<file path="src/rtl/config_chain_loader.sv">
// Word-to-serial loader for the PE configuration scan chain.
// Shifts host words LSB first and collects the bits leaving the chain as read-back words.
module config_chain_loader #(
    parameter int WORD_W = 32,
    parameter int LEN_W  = 16
) (
    input  logic              clk,
    input  logic              reset,
    input  logic              start,
    input  logic [LEN_W-1:0]  chain_len,
    input  logic              in_valid,
    output logic              in_ready,
    input  logic [WORD_W-1:0] in_data,
    output logic              config_clk,
    output logic              config_reset,
    output logic              config_in,
    input  logic              config_out,
    output logic              rb_valid,
    output logic [WORD_W-1:0] rb_data,
    output logic              busy,
    output logic              done
);

    localparam int IDX_W = (WORD_W > 1) ? $clog2(WORD_W) : 1;
    localparam logic [IDX_W-1:0] IDX_LAST = IDX_W'(WORD_W - 1);
    localparam logic [LEN_W-1:0] LEN_ONE  = LEN_W'(1);

    typedef enum logic [2:0] {
        IDLE, CRST, FETCH, SHL, SHH, FIN
    } state_e;

    state_e            state_q, state_d;
    logic              crst_q, crst_d;
    logic [LEN_W-1:0]  rem_q, rem_d;
    logic [IDX_W-1:0]  idx_q, idx_d;
    logic [WORD_W-1:0] sreg_q, sreg_d;
    logic [WORD_W-1:0] rbuf_q, rbuf_d;

    logic              in_ready_q, in_ready_d;
    logic              config_clk_q, config_clk_d;
    logic              config_reset_q, config_reset_d;
    logic              config_in_q, config_in_d;
    logic              rb_valid_q, rb_valid_d;
    logic [WORD_W-1:0] rb_data_q, rb_data_d;
    logic              busy_q, busy_d;
    logic              done_q, done_d;
    logic              word_end;

    always_ff @(posedge clk or posedge reset) begin
        if (reset) begin
            state_q        <= IDLE;
            crst_q         <= 1'b0;
            rem_q          <= '0;
            idx_q          <= '0;
            sreg_q         <= '0;
            rbuf_q         <= '0;
            in_ready_q     <= 1'b0;
            config_clk_q   <= 1'b0;
            config_reset_q <= 1'b0;
            config_in_q    <= 1'b0;
            rb_valid_q     <= 1'b0;
            rb_data_q      <= '0;
            busy_q         <= 1'b0;
            done_q         <= 1'b0;
        end else begin
            state_q        <= state_d;
            crst_q         <= crst_d;
            rem_q          <= rem_d;
            idx_q          <= idx_d;
            sreg_q         <= sreg_d;
            rbuf_q         <= rbuf_d;
            in_ready_q     <= in_ready_d;
            config_clk_q   <= config_clk_d;
            config_reset_q <= config_reset_d;
            config_in_q    <= config_in_d;
            rb_valid_q     <= rb_valid_d;
            rb_data_q      <= rb_data_d;
            busy_q         <= busy_d;
            done_q         <= done_d;
        end
    end

    always_comb begin
        state_d = state_q;
        crst_d  = crst_q;
        rem_d   = rem_q;
        idx_d   = idx_q;
        sreg_d  = sreg_q;
        rbuf_d  = rbuf_q;
        unique case (state_q)
            IDLE: begin
                if (start) begin
                    rem_d   = chain_len;
                    crst_d  = 1'b0;
                    state_d = CRST;
                end
            end
            CRST: begin
                if (crst_q) begin
                    state_d = (rem_q == '0) ? FIN : FETCH;
                end else begin
                    crst_d = 1'b1;
                end
            end
            FETCH: begin
                if (in_valid) begin
                    sreg_d  = in_data;
                    idx_d   = '0;
                    rbuf_d  = '0;
                    state_d = SHL;
                end
            end
            SHL: begin
                rbuf_d[idx_q] = config_out;
                state_d       = SHH;
            end
            SHH: begin
                rem_d = rem_q - LEN_ONE;
                idx_d = idx_q + IDX_W'(1);
                if (rem_q == LEN_ONE) begin
                    state_d = FIN;
                end else if (idx_q == IDX_LAST) begin
                    idx_d   = '0;
                    state_d = FETCH;
                end else begin
                    state_d = SHL;
                end
            end
            FIN: state_d = IDLE;
            default: state_d = IDLE;
        endcase
    end

    // Outputs are computed from the next state so they register in step with it.
    always_comb begin
        in_ready_d     = (state_d == FETCH);
        config_clk_d   = (state_d == SHH);
        config_reset_d = (state_d == CRST);
        busy_d         = (state_d != IDLE);
        done_d         = (state_d == FIN);
        word_end       = (state_q == SHH) &&
                         ((rem_q == LEN_ONE) || (idx_q == IDX_LAST));
        rb_valid_d     = word_end;
        rb_data_d      = word_end ? rbuf_q : rb_data_q;
        config_in_d    = 1'b0;
        if (state_d == SHL) begin
            config_in_d = sreg_d[idx_d];
        end else if (state_d == SHH) begin
            config_in_d = config_in_q;
        end
    end

    assign in_ready     = in_ready_q;
    assign config_clk   = config_clk_q;
    assign config_reset = config_reset_q;
    assign config_in    = config_in_q;
    assign rb_valid     = rb_valid_q;
    assign rb_data      = rb_data_q;
    assign busy         = busy_q;
    assign done         = done_q;

endmodule

</file>
<file path="config.mk">
export PLATFORM = ihp-sg13g2
export DESIGN_NAME = config_chain_loader
export DESIGN_NICKNAME = d
export VERILOG_FILES = /design/src/rtl/config_chain_loader.sv
export SDC_FILE = /design/constraint.sdc
export NUM_CORES = 1
export LEC_CHECK = 0
export BUFFER_PORTS_ARGS = -buffer_cell sg13g2_buf_2
export CAP_MARGIN = 10
export CORE_ASPECT_RATIO = 0.9
export CORE_MARGIN = 24
export CORE_UTILIZATION = 57
export DETAILED_ROUTE_END_ITERATION = 6
export GPL_TIMING_DRIVEN = 0
export PLACE_DENSITY_LB_ADDON = 0.1
export RECOVER_POWER = 25
export SLEW_MARGIN = 20
export SYNTH_ARGS = -nofsm -noshare
export SYNTH_HDL_FRONTEND = slang
export SYNTH_SLANG_ARGS = --single-unit
</file>
<file path="constraint.sdc">
create_clock -name clk -period 4.1 [get_ports clk]
set_clock_uncertainty 0.15 [all_clocks]
set_input_delay 0.615 -clock clk [delete_from_list [all_inputs] [get_ports clk]]
set_output_delay 0.615 -clock clk [all_outputs]
set_load 0.05 [all_outputs]
</file>
======== Word level (Yosys, flattened, before mapping) ========
Index checks and enable logic that the tools add are counted.
cells by class
  add/subtract/negate cells ............... 2
  multipliers ............................. 0
  divide/modulo/power cells ............... 0
  magnitude comparators ................... 3
  equal/unequal tests ..................... 14
  shift-type cells ........................ 0
  multiplexer cells ....................... 26
  bitwise operators ....................... 0
  reductions and logical operators ........ 12
operators with widths
  operator                 count
  $mux W32                 3
  $pmux W32 S2             1
  $bwmux W32               1
  $pmux W16 S2             1
  $eq A16 B1 Y1 const B    1
  $logic_not A16 Y1        1
  $mux W16                 1
  $sub A16 B1 Y16 const B  1
  $mux W3                  5
  $mux W5                  3
  $pmux W3 S5              1
  $eq A3 B2 Y1 const B     4
  $lt A5 B6 Y1 const B     2
  $pmux W5 S2              1
  $eq A3 B3 Y1 const B     3
  $eq A3 B1 Y1 const B     2
  $mux W1                  6
  $reduce_and A2 Y1        3
  $reduce_bool A2 Y1       3
  $add A5 B1 Y5 const B    1
  $bmux W1 S5              1
  $demux W1 S5             1
  $eq A5 B5 Y1 const B     1
  $ge A5 B1 Y1 const B     1
  other kinds (7)          9
word-level totals
  register bits after elaboration ......... 128
  bits in latches ......................... 0
  bits in writable memories ............... 0
  ROM bits ................................ 0
  input port bits ......................... 53
  output and inout port bits .............. 39
  memories kept ........................... 0

======== Logic depth before layout (Yosys ltp) ========
Gate-level depths: netlist of the first run.
  depth after elaboration ................. 7
  depth in mapped cells ................... 12
  mapped depth without buffers ............ 8

======== Worst setup path before layout of the first run ========
No wires, ideal clock.
  path kind ............................... input -> register
  start ................................... in in_valid
  end ..................................... reg config_in_q (netlist: config_in)
  arrival ................................. 1.687 ns
  data required time ...................... 3.816 ns
  setup slack ............................. 2.129 ns
  stages on the path ...................... 10
  buffers on the path ..................... 3
  cell sequence ........................... nand3b_1 buf_4 nor2_2 buf_8 buf_16 mux2_2 mux4_1 mux2_1 a221oi_1 a221oi_1
between the ends
  cells in the longest elaborated chain, start to end .. 5
RTL lines
  item                           RTL line  text
  start, declared                11        input logic in_valid,
  $mux W32                       106       if (in_valid) begin
  $mux W32                       90        unique case (state_q)
  via sreg_d[14]                 36        logic [WORD_W-1:0] sreg_q, sreg_d;
  $bmux W1 S5                    147       config_in_d = sreg_d[idx_d];
  $mux W1 (implied by the code)  147
  $mux W1                        146       if (state_d == SHL) begin
  end signal, assigned           75        config_in_q <= config_in_d;
  end, declared                  42        logic config_in_q, config_in_d;
The timed path passes the listed nets, and every way through them passes these cells. The select of a mux whose other input is x is not followed.
A chain may end at the register's enable or synchronous reset.

======== Worst setup path after layout of the first run ========
  start ................................... reg state_q[1]
  end ..................................... reg config_in_q (netlist: config_in)
between the ends
  cells in the longest elaborated chain, start to end .. 5
RTL lines
  item                           RTL line  text
  start, declared                32        state_e state_q, state_d;
  start signal, assigned         66        state_q <= state_d;
  $eq A3 B2 Y1                   90
  $mux W32                       90
  via sreg_d[15]                 36
  $bmux W1 S5                    147
  $mux W1 (implied by the code)  147
  $mux W1                        146
The timed path passes the listed nets, and every way through them passes these cells. The select of a mux whose other input is x is not followed.

==> impl.org, run 1 <==
** Run status
- The flow ran to the end, but the final reports show violations.
- Violations in the final reports :: fanout limit

** Worst setup path
- The number of cells on the worst reg-to-reg path is 14.
- Ordered cell list for the critical path :: buf_8, buf_1, nand3b_1, buf_4, nor2_2, buf_8, buf_1, buf_16, buf_1, mux2_2, mux4_1, mux2_1, a221oi_1, a221oi_1
- The largest single stage delay on the critical path is 270 ps.
- Arrival time reported for the critical path endpoint :: 2600 ps
- Crit path max fanout :: 8
- CP Data Required Time :: 4180 ps
- In this design, the critical path's most frequently occurring cell is sg13g2_buf_1.
- R2r setup slk :: 1580 ps
- The setup path with the least slack is of type flip-flop to flip-flop.
- For this design, the slowest cell found on the critical path is sg13g2_buf_1.
- Nature of the critical path startpoint :: flip-flop
- The worst register-to-register path ends at config_in$_DFFE_PP0P_.
- Beginning of the worst register-to-register path :: state_q[1]$_DFF_PP0_
- STA classifies the critical path endpoint as a flip-flop.

** Floorplan
- The die covers 35,400 µm².
- In this run the standard cell core region covers 18,900 µm².
- Number of placement rows :: 34
- Die H :: 181 µm
- In this run the count of I/O pins placed on the die edge is 92.
- For this floorplan the total number of well-tap instances is 0.
- Effective utilization at floorplan :: 59.1%
- Chip Width :: 196 µm

** Logic synthesis
- Dominant cell type by area after synthesis :: sg13g2_dfrbpq_1
- Share of the yosys chip area belonging to registers :: 56.0%
- Commonest cells in the netlist :: 128 x sg13g2_dfrbpq_1, 80 x sg13g2_o21ai_1, 70 x sg13g2_mux2_1
- Mapped Cells :: 561
- After synthesis the cells add up to 11,200 µm².
- Nets in the synthesized netlist :: 614
- Yosys instantiated no cell more often than sg13g2_dfrbpq_1.
- Synthesis inferred 128 register bits.
- Unique cell type count in the Yosys netlist :: 36
- Top cell type's share of synthesized area :: 56.0%
- Most instantiated flip-flop cell in the synthesis netlist :: sg13g2_dfrbpq_1
- Each instance of the synthesized netlist takes up on average 20.0 µm².
- YS warnings :: 1
- Top cells by area, synth :: sg13g2_dfrbpq_1 56%, sg13g2_mux2_1 11%, sg13g2_o21ai_1 6.5%

** Timing
- RSZ-0062 raised after global routing :: false
- Final cycle utilization of the critical path :: 61.4%
- Setup violations remaining at the end of the flow were counted as 0.
- Measured against its own limit, the worst slew margin works out to 83.7%.
- Setup total negative slack on the finished layout was measured at 0 ps.
- Maximum achievable frequency :: 397 MHz
- Final Hold Violating Endpoints :: 0
- The max-fanout violation count was 1.
- For the pin with the worst max-slew slack, the measured transition is 408 ps.
- Min Tclk post-route :: 2520 ps
- Pins Over Slew Limit :: 0

** Cells and area
- Fraction of final layout cells sized beyond drive strength 1 :: 23.9%
- Number of nets in the final layout :: 804
- The number of antenna diodes in the final layout is 0.
- Post-synthesis to final-layout area growth :: 23.8%
- Post-Layout Cell Count :: 749
- Final non-filler cell area :: 13,900 µm²

** Place
- Port buffering added 90 buffers.
- Dpl cells :: 700
- HPWL reported at the end of detailed placement :: 16.0 mm
- Routability cong. :: 0.503
- Standard cell area after detailed placement :: 12,400 µm²

** Clock tree
- Once the clock tree was built, the setup fixing pass inserted 0 buffers.
- Clock Latency Late Sink :: 360 ps
- Clock tree synthesis inserted a total of 49 buffers.
- Clock tree root buffer cell :: sg13g2_buf_8
- CTS Sinks :: 128
- CTS tree :: built
- CTS built an H-tree with a depth of 5.
- The longest clock path from root to sink contains 3 buffers.
- CTS Hold Buffers Added :: 0
- Post-CTS clock slew at the launch and capture registers of the worst setup and hold paths :: 20 ps
- Once the clock tree was built, the resizer swapped 0 gates to a different size.

** Flow run
- Across the run, the number of max-cap violations was 0.

** Detailed routing
- After detailed routing, the Metal3 layer carries 9.41 mm of wire.
- For this block, wires on Metal2 add up to 11.5 mm.
- Number of detailed-routing iterations run before antenna repair :: 4
- Metal4 Wirelength :: 739 µm
- Across all layers, the routed design uses 4,806 vias.
- Remaining antenna violation count after routing :: 0
- After detailed routing, the number of remaining DRC violations is 0.
- After detailed routing, the average wire length per cell comes to 28.9 µm.
- After the first detailed-routing iteration, the DRC count stood at 284.
- The final layout contains routed wiring with a total length of 21.7 mm.
- After detailed routing, the number of vias per cell comes to 6.42.

** Pwr
- Power per standard cell area :: 346 nW/µm²
- Leakage component of the power :: 432 nW
- Across the VDD grid, the largest voltage drop is 5830 µV.

** Global routing
- Total GRT Usage :: 8.33%
- Global routing finished with a remaining overflow of 0.
- The initial antenna violation count is 0.
- Pin count of the biggest net entering global routing :: 17
- Via count of the first global-routing pass :: 5,007
- The first global-routing pass estimated 34.1 mm of wire.

** Hold path
- The min-delay analysis places its worst path in the category flip-flop to flip-flop.
- For hold timing, the worst endpoint is rbuf_q[4]$_DFFE_PP0P_.
- Worst hold start :: rbuf_q[4]$_DFFE_PP0P_
- Worst hold path stage count :: 2
[how the worst max path moves through the flow]
stage | from | to | slack [ps]
3_5_place_dp | in_valid | config_in$_DFFE_PP0P_ | 1340
6_report | state_q[1]$_DFF_PP0_ | config_in$_DFFE_PP0P_ | 1580
3_3_place_gp | reset | rem_q[6]$_DFFE_PP0P_ | 140
2_1_floorplan | reset | busy$_DFF_PP0_ | 940
4_1_cts | state_q[1]$_DFF_PP0_ | config_in$_DFFE_PP0P_ | 1590
5_1_grt | state_q[1]$_DFF_PP0_ | config_in$_DFFE_PP0P_ | 1480
[cell usage in the layout (no fill, tap or decap)]
| master | count |
|---|---|
| sg13g2_nor2_1 | 44 |
| sg13g2_nor4_2 | 5 |
| sg13g2_nand2_1 | 49 |
| sg13g2_a221oi_1 | 11 |
| sg13g2_o21ai_1 | 80 |
| sg13g2_a21oi_1 | 14 |
| sg13g2_a21o_1 | 4 |
| sg13g2_buf_2 | 96 |
| sg13g2_or2_1 | 4 |
| sg13g2_a22oi_1 | 10 |
| sg13g2_inv_1 | 24 |
| sg13g2_mux4_1 | 7 |
| sg13g2_and2_1 | 5 |
| sg13g2_nand3b_1 | 4 |
| sg13g2_buf_16 | 17 |
| sg13g2_nand3_1 | 4 |
| sg13g2_buf_4 | 11 |
| sg13g2_nor2_2 | 1 |
| sg13g2_and3_1 | 1 |
| sg13g2_buf_1 | 70 |
| sg13g2_nand2b_1 | 10 |
| sg13g2_mux2_2 | 4 |
| sg13g2_nor2b_1 | 14 |
| sg13g2_nor3_1 | 4 |
| sg13g2_buf_8 | 37 |
| sg13g2_mux2_1 | 70 |
| sg13g2_nand4_1 | 3 |
| sg13g2_nor3_2 | 3 |
| sg13g2_nor4_1 | 6 |
| sg13g2_dfrbpq_1 | 128 |
| sg13g2_nand2_2 | 3 |
| sg13g2_or4_1 | 2 |
| sg13g2_or3_1 | 2 |
| sg13g2_and3_2 | 2 |
[power breakdown]
part | internal [mW] | switching, mW
clock network | 1.15 | 0.454
logic | 0.470 | 0.505
registers | 2.11 | 0.0994
[routing by layer]
metal | track usage, % | part of all wire [%] | up-vias
Metal5 | 0 | 0.088 | -
Metal4 | 0.148 | 3.4 | 2
Metal3 | 12.8 | 43 | 134
Metal2 | 21.3 | 53 | 2213
Metal1 | - | - | 2457
[area by class of cell]
class | count | area [µm²]
Clock buffer | 49 | 1500
Fill cell | 801 | 5080
Buffer | 43 | 506
Sequential cell | 128 | 6270
Inverter | 24 | 131
Timing Repair Buffer | 139 | 1170
Multi-Input combinational cell | 366 | 4280
[sequential cells by signal, summed over array words and instances (netlist names), 3 cells and up]
name / count
idx_q: 5
rb_data: 32
rbuf_q: 32
rem_q: 16
sreg_q: 32
state_q: 3
[through the flow]
stage | worst slack, ps | power, mW | hold slack (ps) | utilization (%)
5_1_grt | 1480 | 4.98 | 165 | 73.2
4_1_cts | 1590 | 4.81 | 155 | 73.3
6_report | 1580 | 4.79 | 150 | 73.2
3_5_place_dp | 1340 | 3.19 | 148 | 65.3
2_1_floorplan | 938 | 2.94 | 118 | -
3_3_place_gp | 136 | 3.13 | 130 | 63.4
[worst max-delay path, delay by kind of cell (launching register included)]
family,cells,cell delay (ps)
buffers and inverters,7,1060
AO/OA/AOI/OAI,2,240
multiplexers,3,560
flip-flops,1,180
AND/OR/NAND/NOR,2,200
[kinds of logic (layout without fill, tap and decap cells)]
family | count (synthesis) | count (layout) | synth area share [%]
and+or+nand+nor | 166 | 166 | 13.4
DFF | 128 | 128 | 56.0
AOI/OAI and AO/OA | 119 | 119 | 10.5
muxes | 81 | 81 | 14.4
buffers and inverters | 67 | 255 | 5.70
(Power assumes the default switching activity.)
==> run 2, diff against run 1 <==
ABC_AREA = 1   (was default)
clock period = 2.55 ns   (was 4.1 ns; I/O delays follow)
==> impl.org, run 2 <==
** Run status
- The flow ran to the end, but the final reports show violations.
- The checks that failed: fanout limit.

** Logic synthesis
- Summed over all instances, the cell type with the most area after synthesis is sg13g2_dfrbpq_1.
- Of the synthesized area, sequential elements account for 57.6%.
- Most instantiated flip-flop cell in the synthesis netlist :: sg13g2_dfrbpq_1
- After synthesis, the share of cell area in mux cells is 5.16%.
- Nets in the synthesized netlist :: 697
- Fraction of the mapped netlist area in simple logic gates :: 19.3%
- Yosys instantiated no cell more often than sg13g2_dfrbpq_1.
- By area, the combinational part of the netlist is dominated by simple AND/OR/NAND/NOR gates.
- The synthesized netlist devotes 0.933% of its cell area to XOR and XNOR gates.
- Summing the areas of all compound-gate instances in the mapped netlist gives 10.7% of the synthesized area.
- Top cells by area, synth :: sg13g2_dfrbpq_1 58%, sg13g2_o21ai_1 6.7%, sg13g2_nand2_1 6.1%
- Each instance of the synthesized netlist takes up on average 16.9 µm².
- Unique cell type count in the Yosys netlist :: 29
- For this run, the number of Yosys warnings is 1.
- Number of flip-flops and latches in the synthesized netlist :: 128
- After synthesis, the largest area contributor takes up 57.6% of total cell area.
- Commonest cells in the netlist :: 128 x sg13g2_dfrbpq_1, 91 x sg13g2_nand2_1, 81 x sg13g2_o21ai_1
- Mapped Cells :: 644
- The synthesized netlist occupies a cell area of 10,900 µm².

** Pwr
- Sw Pwr :: 1.88 mW
- Net switching is 24.3% of the power.
- Across the VDD grid, the largest voltage drop is 9170 µV.
- Fraction of power consumed by the clock network :: 33.7%
- Final Power :: 7.71 mW
- Leakage component of the power :: 428 nW
- Dividing total power by cell area gives a power density of 570 nW/µm².
- Combinational group share of total power :: 19.7%
- Sequential cells burn 46.6% of the power.
- Internal power :: 5.83 mW

** Worst setup path
- Ordered cell list for the critical path :: nor2_1, nand2_1, buf_4, buf_1, inv_2, nand3_1, nand2_1, buf_4, buf_1, inv_2, buf_4, buf_1, nand2_1, nand3_1, nand3_1, nand3_1, nand3_1, nand3_1, nand2_1
- The cell that appears most often on the critical path is sg13g2_nand3_1.
- CP Data Required Time :: 2640 ps
- Crit path max fanout :: 8
- Among all stages on the critical path, the largest delay is contributed by sg13g2_dfrbpq_1.
- Crit path capture :: config_in$_DFFE_PP0P_
- Across all register-to-register paths, the minimum setup slack is 250 ps.
- The worst setup path is launched from a flip-flop.
- Counting cells, the worst reg-to-reg path comes to 19.
- The worst register-to-register path begins at state_q[0]$_DFF_PP0_.
- The critical path starts at state_q[0]$_DFF_PP0_.
- On the worst path, the slowest cell contributes a delay of 190 ps.
- STA classifies the critical path endpoint as a flip-flop.
- Type of the worst setup path :: flip-flop to flip-flop
- Arrival time reported for the critical path endpoint :: 2390 ps
- Endpoint of the worst register-to-register path :: config_in$_DFFE_PP0P_

** Cells and area
- From synthesis to final layout, the design area changed by 24.3%.
- For this run, the post-layout net count is 883.
- Leaving out fill and tap cells, the most frequent cell in the layout is sg13g2_dfrbpq_1.
- Area of the multi-input gates :: 3920 µm²
- Final antenna diode count :: 0
- Fraction of final layout cells sized beyond drive strength 1 :: 20.2%
- Counting the fill cells in the layout gives 834.
- In the final layout, flip-flops and latches occupy 6270 µm².
- Leaving out fill and tap cells, the most frequent cells in the layout are 128 x sg13g2_dfrbpq_1, 99 x sg13g2_buf_2, 91 x sg13g2_nand2_1.

** Timing
- Total setup violations reported at the end of the flow :: 0
- Final cycle utilization of the critical path :: 90.1%
- Pins Over Slew Limit :: 0
- Timing would allow up to 435 MHz.
- Normalized max-slew margin :: 74.8%
- Setup total negative slack :: 0 ps
- Min Tclk post-route :: 2300 ps
- RSZ-0062 raised after global routing :: false
- Final Hold Violating Endpoints :: 0
- Worst Hold Margin :: 73.0 ps
- At the pin with the least slew margin, the transition time is 633 ps.
- The max-fanout violation count is 1.

** Detailed routing
- Detailed-route via count :: 5,112
- The count of nets left with antenna violations once routing finished came out at 0.
- After detailed routing, the number of vias per cell comes to 6.17.
- Drt wl/cell :: 26.9 µm
- In the routed design, unresolved DRC markers number 0.
- Before antenna repair, the detailed router went through 4 iterations.
- For this block, the routed nets add up to 22.2 mm of wire.
- DRT iter0 DRCs :: 319

** Floorplan
- Die H :: 179 µm
- Pin placement for this block handled 92 I/O pins.
- Chip Width :: 194 µm
- Across the placement rows, the number of tap cells is 0.
- Number of placement rows :: 34
- After floorplanning, the core was sized to cover 18,700 µm².
- Floorplan die area :: 34,700 µm²
- The initial utilization of the core area, before any placement, comes to 58.3%.

** Hold path
- The worst hold path was traced through 3 stages.
- The min-delay analysis places its worst path in the category primary input to flip-flop.

** Clock tree
- The clock reaches the later pin of the worst-skew pair after 360 ps.
- The cell sitting at the root of the clock tree is a sg13g2_buf_8.
- In this run, post-CTS hold repair placed 0 buffers.
- In this run, post-CTS repair resized a total of 0 instances.
- Post-CTS clock slew at the launch and capture registers of the worst setup and hold paths :: 20 ps
- The tree built by TritonCTS fans out to 128 sinks.
- Number of buffers created by CTS :: 49
- The clock tree synthesis step divided the H-tree into 5 levels.
- TritonCTS built the clock tree.
- Bufs on Longest Clock Path :: 3
- Post CTS Setup Buffer Count :: 0

** Global routing
- The first global-routing pass estimated 34.9 mm of wire.
- The via count of the first global-routing pass was 5,289.
- Pin count of the biggest net entering global routing :: 17
- Global routing consumed, over all layers together, 8.81% of the routing resources.
- The initial antenna violation count came to 0.
- Total grt overflow :: 0

** Place
- Number of input and output port buffers inserted :: 90
- Routability-driven placement finished with a final weighted congestion of 0.499.
- Detailed placement finished with a half-perimeter wire length of 16.4 mm.

** Flow run
- The tool flagged a number of max-cap violations equal to 0.
[run 2: cell count changes after synthesis, sizes merged, moves of 10 or more]
cell,delta
a221oi,-10
mux2,-43
nand3,+57
nor2,-17
nand2b,+24
inv,+55
buf,-13
nand2,+42
[run 2: per-layer routing]
layer / global-route usage (%) / wire length, µm / share of wire (%) / vias up
Metal4: 0.117 / 854 / 3.8 / 4
Metal1: - / - / - / 2617
Metal2: 22.7 / 11900 / 53 / 2328
Metal3: 13.5 / 9530 / 43 / 163
Metal5: 0 / 6 / 0.027 / -
[run 2: worst min-delay path by stage]
stage / endpoint / start / slack, ps
2_1_floorplan: rbuf_q[29]$_DFFE_PP0P_ / rbuf_q[29]$_DFFE_PP0P_ / 120
3_3_place_gp: rb_data[30]$_DFFE_PP0P_ / rb_data[30]$_DFFE_PP0P_ / 130
3_5_place_dp: config_in$_DFFE_PP0P_ / config_in$_DFFE_PP0P_ / 140
4_1_cts: rbuf_q[27]$_DFFE_PP0P_ / config_out / 50
5_1_grt: rem_q[0]$_DFFE_PP0P_ / chain_len[0] / 70
6_report: rbuf_q[27]$_DFFE_PP0P_ / config_out / 70
[run 2: critical path: cells and delay by family (launching register included)]
kind | cells | cell delay, ps
DFF | 1 | 190
and+or+nand+nor | 11 | 910
buffers and inverters | 8 | 930
[run 2: final cells by class]
class,instances,area share [%]
sequential,128,46.3
multi-input combinational,407,29.0
clock buffer,49,11.1
timing repair buffer,135,8.44
inverter,79,3.22
buffer,30,1.94
[run 2: metrics by stage]
stage,cell area [µm²],setup slack [ps],util (%),cells
after floorplan,10900,689,-,644
after global placement,11700,236,62.7,734
after detailed placement,12000,382,64.4,779
after CTS,13500,322,72.5,828
after global routing,13500,60.0,72.4,828
final,13500,253,72.4,828
[run 2: power groups by stage]
stage / sequential, mW / clock (mW) / combinational [mW]
after detailed placement: 3.61 / 0 / 1.48
after CTS: 3.59 / 2.62 / 1.50
after global routing: 3.63 / 2.73 / 1.70
after global placement: 3.60 / 0 / 1.38
after floorplan: 3.62 / 0 / 1.02
final: 3.59 / 2.60 / 1.52
[run 2: cells by family (layout without fill, tap and decap cells)]
kind of cell / after synthesis / after routing
AOI/OAI and AO/OA: 122 / 122
xor gates and xnor gates: 7 / 7
buffers and inverters: 109 / 293
DFF: 128 / 128
muxes: 31 / 31
and+or+nand+nor: 247 / 247
==> run 3, diff against run 2 <==
ABC_AREA = default   (was 1)
CORE_MARGIN = 18   (was 24)
==> impl.org, run 3 (synthesis results as in run 1) <==
** Place
- The HPWL after detailed placement is 15.4 mm.
- Number of input and output port buffers inserted :: 90
- Worst slack after detailed placement :: 46.2 ps
- Routability-driven placement finished with a final weighted congestion of 0.500.
- In this run the cell area measured after placement is 12,400 µm².

** Worst setup path
- The number of buffers and inverters on the critical path is 7.
- STA puts the critical path data arrival time at 2430 ps.
- Beginning of the worst register-to-register path :: state_q[1]$_DFF_PP0_
- The number of cells on the worst reg-to-reg path is 14.
- Along the worst path, the maximum fanout reaches 8.
- Counting buffers and inverters, the worst setup path is 14 cells deep.
- On the critical path, the stage with the largest delay is an instance of sg13g2_mux2_2.
- Across all register-to-register paths, the minimum setup slack is 190 ps.
- Endpoint of the worst register-to-register path :: config_in$_DFFE_PP0P_
- Following the worst setup path forward leads to its endpoint at config_in$_DFFE_PP0P_.
- CP Data Required Time :: 2630 ps
- The cell family contributing the most delay on the critical path is buffers and inverters.
- Nature of the critical path startpoint :: flip-flop
- The critical path in this run is classified as flip-flop to flip-flop.
- Launch point of the worst path :: state_q[1]$_DFF_PP0_
- Slowest cell delay on critical path :: 240 ps
- Ordered cell list for the critical path :: buf_8, buf_1, nand3b_1, buf_4, nor2_2, buf_8, buf_2, buf_16, buf_1, mux2_2, mux4_1, mux2_1, a221oi_1, a221oi_1
- STA classifies the critical path endpoint as a flip-flop.

** Run status
- The flow ran to the end, but the final reports show violations.
- The final reports fail on fanout limit.

** Clock tree
- Clock tree root buffer cell :: sg13g2_buf_8
- CTS Sinks :: 128
- TritonCTS created 49 clock buffers.
- CTS tree :: built
- CTS built an H-tree with a depth of 5.
- Post-CTS clock slew at the launch and capture registers of the worst setup and hold paths :: 20 ps
- CTS Hold Buffers Added :: 0
- Clock Latency Late Sink :: 360 ps
- Counting along the longest clock path gives a buffer depth of 3.

** Detailed routing
- DRC Markers :: 0
- Wl on Metal2 :: 11.5 mm
- Signal routing reaches up to Metal4.
- Total length of routed wires :: 21.0 mm
- The routed layout has 4,738 vias.
- Remaining antenna violation count after routing :: 0
- After detailed routing, the Metal3 layer carries 9.05 mm of wire.
- Per-cell via count in the routed design :: 6.33
- Before antenna repair, the detailed router went through 4 iterations.
- After detailed routing, the average wire length per cell comes to 28.1 µm.
- Metal4 Wirelength :: 528 µm
- DRT iter0 DRCs :: 316

** Global routing
- Pin count of the biggest net entering global routing :: 17
- Antenna violations before repair :: 0
- Total GRT Usage :: 9.33%
- For this run the aggregate overflow at the end of global routing stands at 0.
- Via count of the first global-routing pass :: 5,019
- First-pass GRT wire length :: 33.5 mm

** Floorplan
- The die is 184 µm wide.
- Placeable core region :: 18,900 µm²
- Floorplan die area :: 31,000 µm²
- 92 I/O pins were placed.
- Number of placement rows :: 34
- Die H :: 169 µm
- Effective utilization at floorplan :: 59.1%
- Across the placement rows, the number of tap cells is 0.

** Cells and area
- Cells with a size suffix above 1 make up 24.5% of the layout.
- Final antenna diode count :: 0
- Leaving out fill and tap cells, the most frequent cells in the layout are 128 x sg13g2_dfrbpq_1, 98 x sg13g2_buf_2, 80 x sg13g2_o21ai_1.
- The library cell used most frequently in the layout, excluding fill and tap cells, is sg13g2_dfrbpq_1.
- Post-synthesis to final-layout area growth :: 23.9%
- Final non-filler cell area :: 13,900 µm²
- The net count of the finished layout is 803.

** Hold path
- The path class of the tightest hold or removal check is primary input to flip-flop.

** Timing
- Normalized max-slew margin :: 84.9%
- The hold violation total from the final report was 0.
- RSZ-0062 raised after global routing :: false
- Worst Hold Margin :: 54.8 ps
- Pin slew with the least headroom to its limit :: 379 ps
- Setup total negative slack :: 0 ps
- Final cycle utilization of the critical path :: 92.4%
- The max-fanout violation count is 1.
- For this run, the top clock speed supported by timing is 424 MHz.
- Total setup violations reported at the end of the flow :: 0
- Min Tclk post-route :: 2360 ps
- Setup slack of the critical path after layout :: 194 ps
- Pins Over Slew Limit :: 0

** Flow run
- Max cap viols :: 0

** Pwr
- Leakage component of the power :: 434 nW
- Across the VDD grid, the largest voltage drop is 5030 µV.
- Power spread over the standard cell area amounts to 556 nW/µm².
==> run 3: changes by cell type in the layout (fill, tap and decap cells not counted), moves of 8 or more <==
cell,change
sg13g2_nand3_1,-57
sg13g2_inv_1,-52
sg13g2_nand2_1,-42
sg13g2_mux2_1,+39
sg13g2_nand2b_1,-25
sg13g2_nor2_1,+20
sg13g2_a221oi_1,+10
sg13g2_nor2b_1,+8
==> run 3: area by class of cell <==
class,count,area [µm²]
sequential,128,6270
buffer,43,508
multi-input combinational,366,4290
clock buffer,49,1500
timing repair buffer,138,1170
fill,793,5070
inverter,24,131
==> run 3: worst min-delay path by stage <==
stage	from	to	slack [ps]	cells past startpoint
final	chain_len[13]	rem_q[13]$_DFFE_PP0P_	50	2
after global routing	chain_len[13]	rem_q[13]$_DFFE_PP0P_	20	2
after CTS	chain_len[13]	rem_q[13]$_DFFE_PP0P_	40	2
after detailed placement	rem_q[14]$_DFFE_PP0P_	rem_q[14]$_DFFE_PP0P_	150	2
after global placement	rem_q[15]$_DFFE_PP0P_	rem_q[15]$_DFFE_PP0P_	130	2
after floorplan	rem_q[15]$_DFFE_PP0P_	rem_q[15]$_DFFE_PP0P_	120	2
==> run 3: what timing repair did <==
item	in CTS	in global routing
setup endpoints to repair	0	1
setup buffers	0	0
gates resized for setup	0	1
==> run 3: metrics by stage <==
stage	cells	utilization (%)	total power, mW
3_3_place_gp	651	63.4	5.01
2_1_floorplan	561	-	4.71
5_1_grt	748	73.2	8.04
6_report	748	73.2	7.71
4_1_cts	748	73.2	7.73
3_5_place_dp	699	65.3	5.12
==> run 3: where the power goes <==
part | switching [mW] | total [mW] | internal, mW
clock network | 0.732 | 2.59 | 1.85
registers | 0.161 | 3.55 | 3.39
logic | 0.808 | 1.57 | 0.760
==> run 3: worst reg2reg max path: cells and delay by family (launching register included) <==
kind | cells | stage delay [ps]
mux | 3 | 560
flops | 1 | 190
simple gates | 2 | 170
compound gates | 2 | 260
buf+inv | 7 | 890
==> run 3: routing by layer <==
layer | up-vias | GRT usage, %
Metal1 | 2451 | -
Metal4 | 0 | 0.0145
Metal3 | 113 | 14.6
Metal2 | 2174 | 23.7
Metal5 | - | 0
